<file path="src/rtl/ram_pkg.sv">
// ram_pkg: shared types and widths for the RAM command master
package ram_pkg;
    localparam int RAM_DATA_W = 8;
    localparam int RAM_DIN_W  = 10;
    typedef enum logic [1:0] {
        CMD_WR_ADDR = 2'b00,
        CMD_WR_DATA = 2'b01,
        CMD_RD_ADDR = 2'b10,
        CMD_RD_DATA = 2'b11
    } ram_cmd_t;
    typedef enum logic [2:0] {IDLE, ADDR, DATA, WAIT_RD, RESP} master_state_t;
endpackage

</file>
<file path="src/rtl/ram_rd_timer.sv">
// ram_rd_timer: read-wait counter; clr zeroes it, inc counts, expired when count == MAX-1
// Ports: clk, rst (sync, active-high), clr, inc, expired
module ram_rd_timer #(
    parameter int MAX = 16
) (
    input  logic clk,
    input  logic rst,
    input  logic clr,
    input  logic inc,
    output logic expired
);
    logic [7:0] cnt;
    always_ff @(posedge clk)
        if (rst || clr) cnt <= '0;
        else if (inc) cnt <= cnt + 8'd1;
    assign expired = cnt == 8'(MAX - 1);
endmodule

</file>
<file path="src/rtl/ram_cmd_master.sv">
// ram_cmd_master: issues two-word RAM commands per request and returns a held response
// Ports: req_* request handshake (valid/ready, wr, addr, wdata); rsp_* response handshake
// (valid/ready, data, err); ram_din/ram_rx_valid command words to the RAM; ram_dout/ram_tx_valid
// read data from the RAM. All outputs are registered. Define RAM_MASTER_TIMEOUT_EN to build
// the TIMEOUT-cycle read timeout; otherwise reads wait forever and rsp_err stays 0.
module ram_cmd_master
    import ram_pkg::*;
#(
    parameter int TIMEOUT = 16
) (
    input  logic                  clk,
    input  logic                  rst,
    input  logic                  req_valid,
    output logic                  req_ready,
    input  logic                  req_wr,
    input  logic [RAM_DATA_W-1:0] req_addr,
    input  logic [RAM_DATA_W-1:0] req_wdata,
    output logic                  rsp_valid,
    input  logic                  rsp_ready,
    output logic [RAM_DATA_W-1:0] rsp_data,
    output logic                  rsp_err,
    output logic [RAM_DIN_W-1:0]  ram_din,
    output logic                  ram_rx_valid,
    input  logic [RAM_DATA_W-1:0] ram_dout,
    input  logic                  ram_tx_valid
);
    master_state_t state, nxt;
    logic wr_q;
    logic [RAM_DATA_W-1:0] addr_q, wdata_q, d_data;
    logic [RAM_DIN_W-1:0] d_din;
    logic d_rxv, d_err, expired;
`ifdef RAM_MASTER_TIMEOUT_EN
    ram_rd_timer #(.MAX(TIMEOUT)) u_timer (
        .clk(clk),
        .rst(rst),
        .clr(state == DATA),
        .inc(state == WAIT_RD),
        .expired(expired)
    );
`else
    localparam int unused_timeout = TIMEOUT;
    assign expired = 1'b0;
`endif
    // Outputs are registered from the values they must carry in the next state, so the
    // address word appears the cycle after acceptance.
    always_comb begin
        nxt = state;
        d_din = '0;
        d_rxv = 1'b0;
        d_data = '0;
        d_err = 1'b0;
        case (state)
            IDLE:
                if (req_valid && req_ready) begin
                    nxt = ADDR;
                    d_din = {req_wr ? CMD_WR_ADDR : CMD_RD_ADDR, req_addr};
                    d_rxv = 1'b1;
                end
            ADDR: begin
                nxt = DATA;
                d_din = {wr_q ? CMD_WR_DATA : CMD_RD_DATA, wr_q ? wdata_q : 8'h00};
                d_rxv = 1'b1;
            end
            DATA: nxt = wr_q ? RESP : WAIT_RD;
            WAIT_RD:
                if (ram_tx_valid) begin
                    nxt = RESP;
                    d_data = ram_dout;
                end else if (expired) begin
                    nxt = RESP;
                    d_err = 1'b1;
                end
            RESP: begin
                nxt = rsp_ready ? IDLE : RESP;
                d_data = rsp_ready ? '0 : rsp_data;
                d_err = rsp_ready ? 1'b0 : rsp_err;
            end
            default: nxt = IDLE;
        endcase
    end
    always_ff @(posedge clk)
        if (rst) begin
            state <= IDLE;
            req_ready <= 1'b0;
            rsp_valid <= 1'b0;
            rsp_data <= '0;
            rsp_err <= 1'b0;
            ram_din <= '0;
            ram_rx_valid <= 1'b0;
        end else begin
            state <= nxt;
            req_ready <= nxt == IDLE;
            rsp_valid <= nxt == RESP;
            rsp_data <= d_data;
            rsp_err <= d_err;
            ram_din <= d_din;
            ram_rx_valid <= d_rxv;
        end
    always_ff @(posedge clk)
        if (state == IDLE && req_valid && req_ready) begin
            wr_q <= req_wr;
            addr_q <= req_addr;
            wdata_q <= req_wdata;
        end
endmodule

</file>
<file path="config.mk">
export PLATFORM = asap7
export DESIGN_NAME = ram_cmd_master
export DESIGN_NICKNAME = d
export VERILOG_FILES = /design/src/rtl/ram_pkg.sv /design/src/rtl/ram_rd_timer.sv /design/src/rtl/ram_cmd_master.sv
export SDC_FILE = /design/constraint.sdc
export NUM_CORES = 1
export LEC_CHECK = 0
export BUFFER_PORTS_ARGS = -buffer_cell BUFx2_ASAP7_75t_R
export CAP_MARGIN = 20
export CORE_ASPECT_RATIO = 0.7
export CORE_UTILIZATION = 40
export CORNER = WC
export DETAILED_ROUTE_END_ITERATION = 10
export HOLD_SLACK_MARGIN = 5.0
export PLACE_DENSITY = 0.78
export SETUP_SLACK_MARGIN = 15.0
export SYNTH_ARGS = -nofsm -noshare
export SYNTH_HDL_FRONTEND = slang
export SYNTH_SLANG_ARGS = --single-unit
</file>
<file path="constraint.sdc">
# times in ps, capacitances in fF
create_clock -name clk -period 670 [get_ports clk]
set_input_delay 134 -clock clk [delete_from_list [all_inputs] [get_ports clk]]
set_output_delay 134 -clock clk [all_outputs]
set_load 5 [all_outputs]
</file>
==> results.yml <==
power:
  combPwrFrac_pct: 23.6
  p_sw_mw: 0.03436
  clkPwrFrac_pct: 25.5
  leakage_nw: 300.5
  p_seq_share_pct: 50.9
  vdd_drop_max_v: 0.001422
  cellPowerDensity_mw_per_mm2: 5304
  power.total_mw: 0.1257
  p_sw_share_pct: 27.32
  internal_power_mw: 0.09108
synth:
  syn-cell-area_um2: 18.78
  syn-mean-instance-area_um2: 0.1332
  syn_nets: 171
  seq_area_frac_synth_pct: 49.69
  syn_inst: 141
  ys_ff_latch: 32
  synth.distinct_cells: 26
  yosys_warnings: 1
worst_setup_path:
  cp-end-kind: "output port"
  r2r_cells: 3
  r2r_slack_ps: 299
  path_cells: "INVx2, BUFx2"
  cp-startpoint: "rsp_valid"
  cp.required_ps: 536
  path_max_fanout: 8
  crit_path_top_delay_cell: "DFFHQNx1"
  critical_path_arrival_ps: 281
  cp-endpoint: "rsp_valid"
  r2r_end: "req_ready"
  critPathLaunchType: "flip-flop"
  r2r_start: "rsp_valid"
  path_class: "reg -> out"
  cpPeakStageDelay_ps: 128
timing:
  fin_worst_skew_ps: 7.513
  final.min_clock_period_ps: 415.0
  finalHoldViolCount: 0
  period_share_pct: 61.94
  setup_violations: 0
  rsz0062_at_grt: "no"
  relSlewSlack_pct: 65.36
  drv_slew: 0
  max_freq_mhz: 2410
  setup-tns-final_ps: 0
  worst_slew_pin_slew_ps: 110.9
flow_run:
  maxCapViolCount: 0
place:
  hpwl_um: 269.6
  io_buffers: 50
  routabilityCongestion: 0.4772
floorplanning:
  boundaryPins: 52
  coreArea_um2: 44.03
  die_w_um: 10.19
  die_area_um2: 78.78
  num_rows: 20
  start_util_pct: 42.65
  die_y_um: 7.732
clock_network:
  postCtsSetupRepairBufs: 0
  cts_resized: 0
  cts_tree: "built"
  numCtsBuffers: 5
  ctsLongestPathBuffers: 2
  htreeDepth: 2
  clk_latency_ps: 74
  cts-root-buf: "BUFx2"
  clk_pin_slew_worst_paths_ps: 46
  hold_buffers: 0
  clock-sinks: 32
routing:
  via_per_inst: 5.722
  wirelength_um: 338
  remaining_drc_errors: 0
  dr_total_vias: 1316
  ant_nets: 0
  dr.pass1.iters: 2
  drt_iter0_drc: 19
  avgRoutedWirePerCell_um: 1.470
global_route:
  grt_pass1_vias: 1205
  grt_max_degree: 14
  grt_overflow: 0
  grtUsageTotal_pct: 5.597
  grt_pass1_wl_um: 543
run_status:
  status: "finished, final reports clean"
layout:
  final_cell_mix: "BUFx2, INVx1, DFFHQNx1"
  nets: 219
  antennaDiodeCount: 0
  drive_gt1_share_pct: 45.79
  layout_commonest_cell: "BUFx2"
  area_growth_pct: 26.24
min_path:
  min_path_type: "in -> reg"
[power groups by stage]
stage	clock (mW)	combinational, mW	sequential [mW]
2_1_floorplan	0	0.0243	0.0657
3_3_place_gp	0	0.0295	0.0660
3_5_place_dp	0	0.0297	0.0661
4_1_cts	0.0325	0.0298	0.0640
5_1_grt	0.0342	0.0314	0.0643
6_report	0.0321	0.0297	0.0640
[cell usage after synthesis]
cell type | number | area, um^2
AND3x1 | 2 | 0.1750
INVx3 | 1 | 0.07290
OAI21x1 | 1 | 0.1166
INVx2 | 1 | 0.05832
AO21x2 | 2 | 0.2041
AND2x4 | 2 | 0.2916
BUFx3 | 8 | 0.6998
AO22x1 | 8 | 1.050
AND5x1 | 1 | 0.1166
INVx1 | 33 | 1.443
OR2x2 | 1 | 0.08748
AND5x2 | 2 | 0.5832
AND4x2 | 1 | 0.1166
TIELOx1 | 1 | 0.04374
BUFx2 | 1 | 0.07290
OA211x2 | 1 | 0.1166
AND2x2 | 17 | 1.487
AO21x1 | 7 | 0.6124
AOI21x1 | 2 | 0.2333
AND4x1 | 2 | 0.2041
OR3x1 | 1 | 0.08748
INVx5 | 1 | 0.1021
AO32x1 | 9 | 1.050
NOR3x1 | 1 | 0.1604
DFFHQNx1 | 32 | 9.331
NOR2x1 | 3 | 0.2624
[worst max-delay path, delay by kind of cell, from the launching register on]
family,cells,cell delay (ps)
flip-flops,1,128
buffers and inverters,2,77
[stage by stage]
stage                     worst slack (ps)  hold WS [ps]  utilization [%]  std cells  instance area [um^2]
after floorplan                      332.1         94.48                -        141                 18.78
after global placement               272.8         97.49            51.82        222                 22.82
after detailed placement             269.1         97.20            51.82        222                 22.82
after CTS                            253.3         78.51            53.84        230                 23.71
after global routing                 240.0         73.25            53.84        230                 23.71
final                                255.0         82.02            53.84        230                 23.71
[worst min-delay path by stage]
stage	start	endpoint	cells after the start
6_report	rst	state[1]	2
5_1_grt	rst	state[1]	2
4_1_cts	rst	state[1]	2
3_5_place_dp	wdata_q[5]	wdata_q[5]	2
3_3_place_gp	wdata_q[3]	wdata_q[3]	2
2_1_floorplan	wdata_q[0]	wdata_q[0]	2
[kinds of logic after synthesis]
kind of cell | after synthesis | share of synthesized area [%]
AO/OA/AOI/OAI | 30 | 18.01
buffers and inverters | 45 | 13.04
flip-flops | 32 | 49.69
other | 1 | 0.2329
AND/OR/NAND/NOR | 33 | 19.02
[routing by layer]
| metal | routed length [um] | up-vias | GRT usage (%) | part of all wire [%] |
|---|---|---|---|---|
| M5 | 28 | 0 | 2.731 | 8.3 |
| M6 | 0 | 0 | 0 | 0 |
| M2 | 138 | 661 | 13.25 | 41 |
| M1 | - | 547 | - | - |
| M3 | 133 | 71 | 8.765 | 39 |
| M7 | 0 | - | 0 | 0 |
| M4 | 38 | 37 | 3.233 | 11 |
[state kept, by name, indices dropped and copies added, names as in the netlist]
| signal | cells |
|---|---|
| wr_q | 1 |
| ram_din | 10 |
| rsp_data | 8 |
| req_ready | 1 |
| ram_rx_valid | 1 |
| rsp_valid | 1 |
| wdata_q | 8 |
| state | 2 |
[layout make-up]
class / count / area, um^2
Multi-Input combinational cell: 63 / 6.955
Inverter: 36 / 1.677
Tie cell: 1 / 0.04374
Sequential cell: 32 / 9.331
Fill cell: 222 / 20.32
Clock buffer: 8 / 0.8894
Timing Repair Buffer: 50 / 3.645
Tap cell: 40 / 1.166
(Power assumes the default switching activity.)
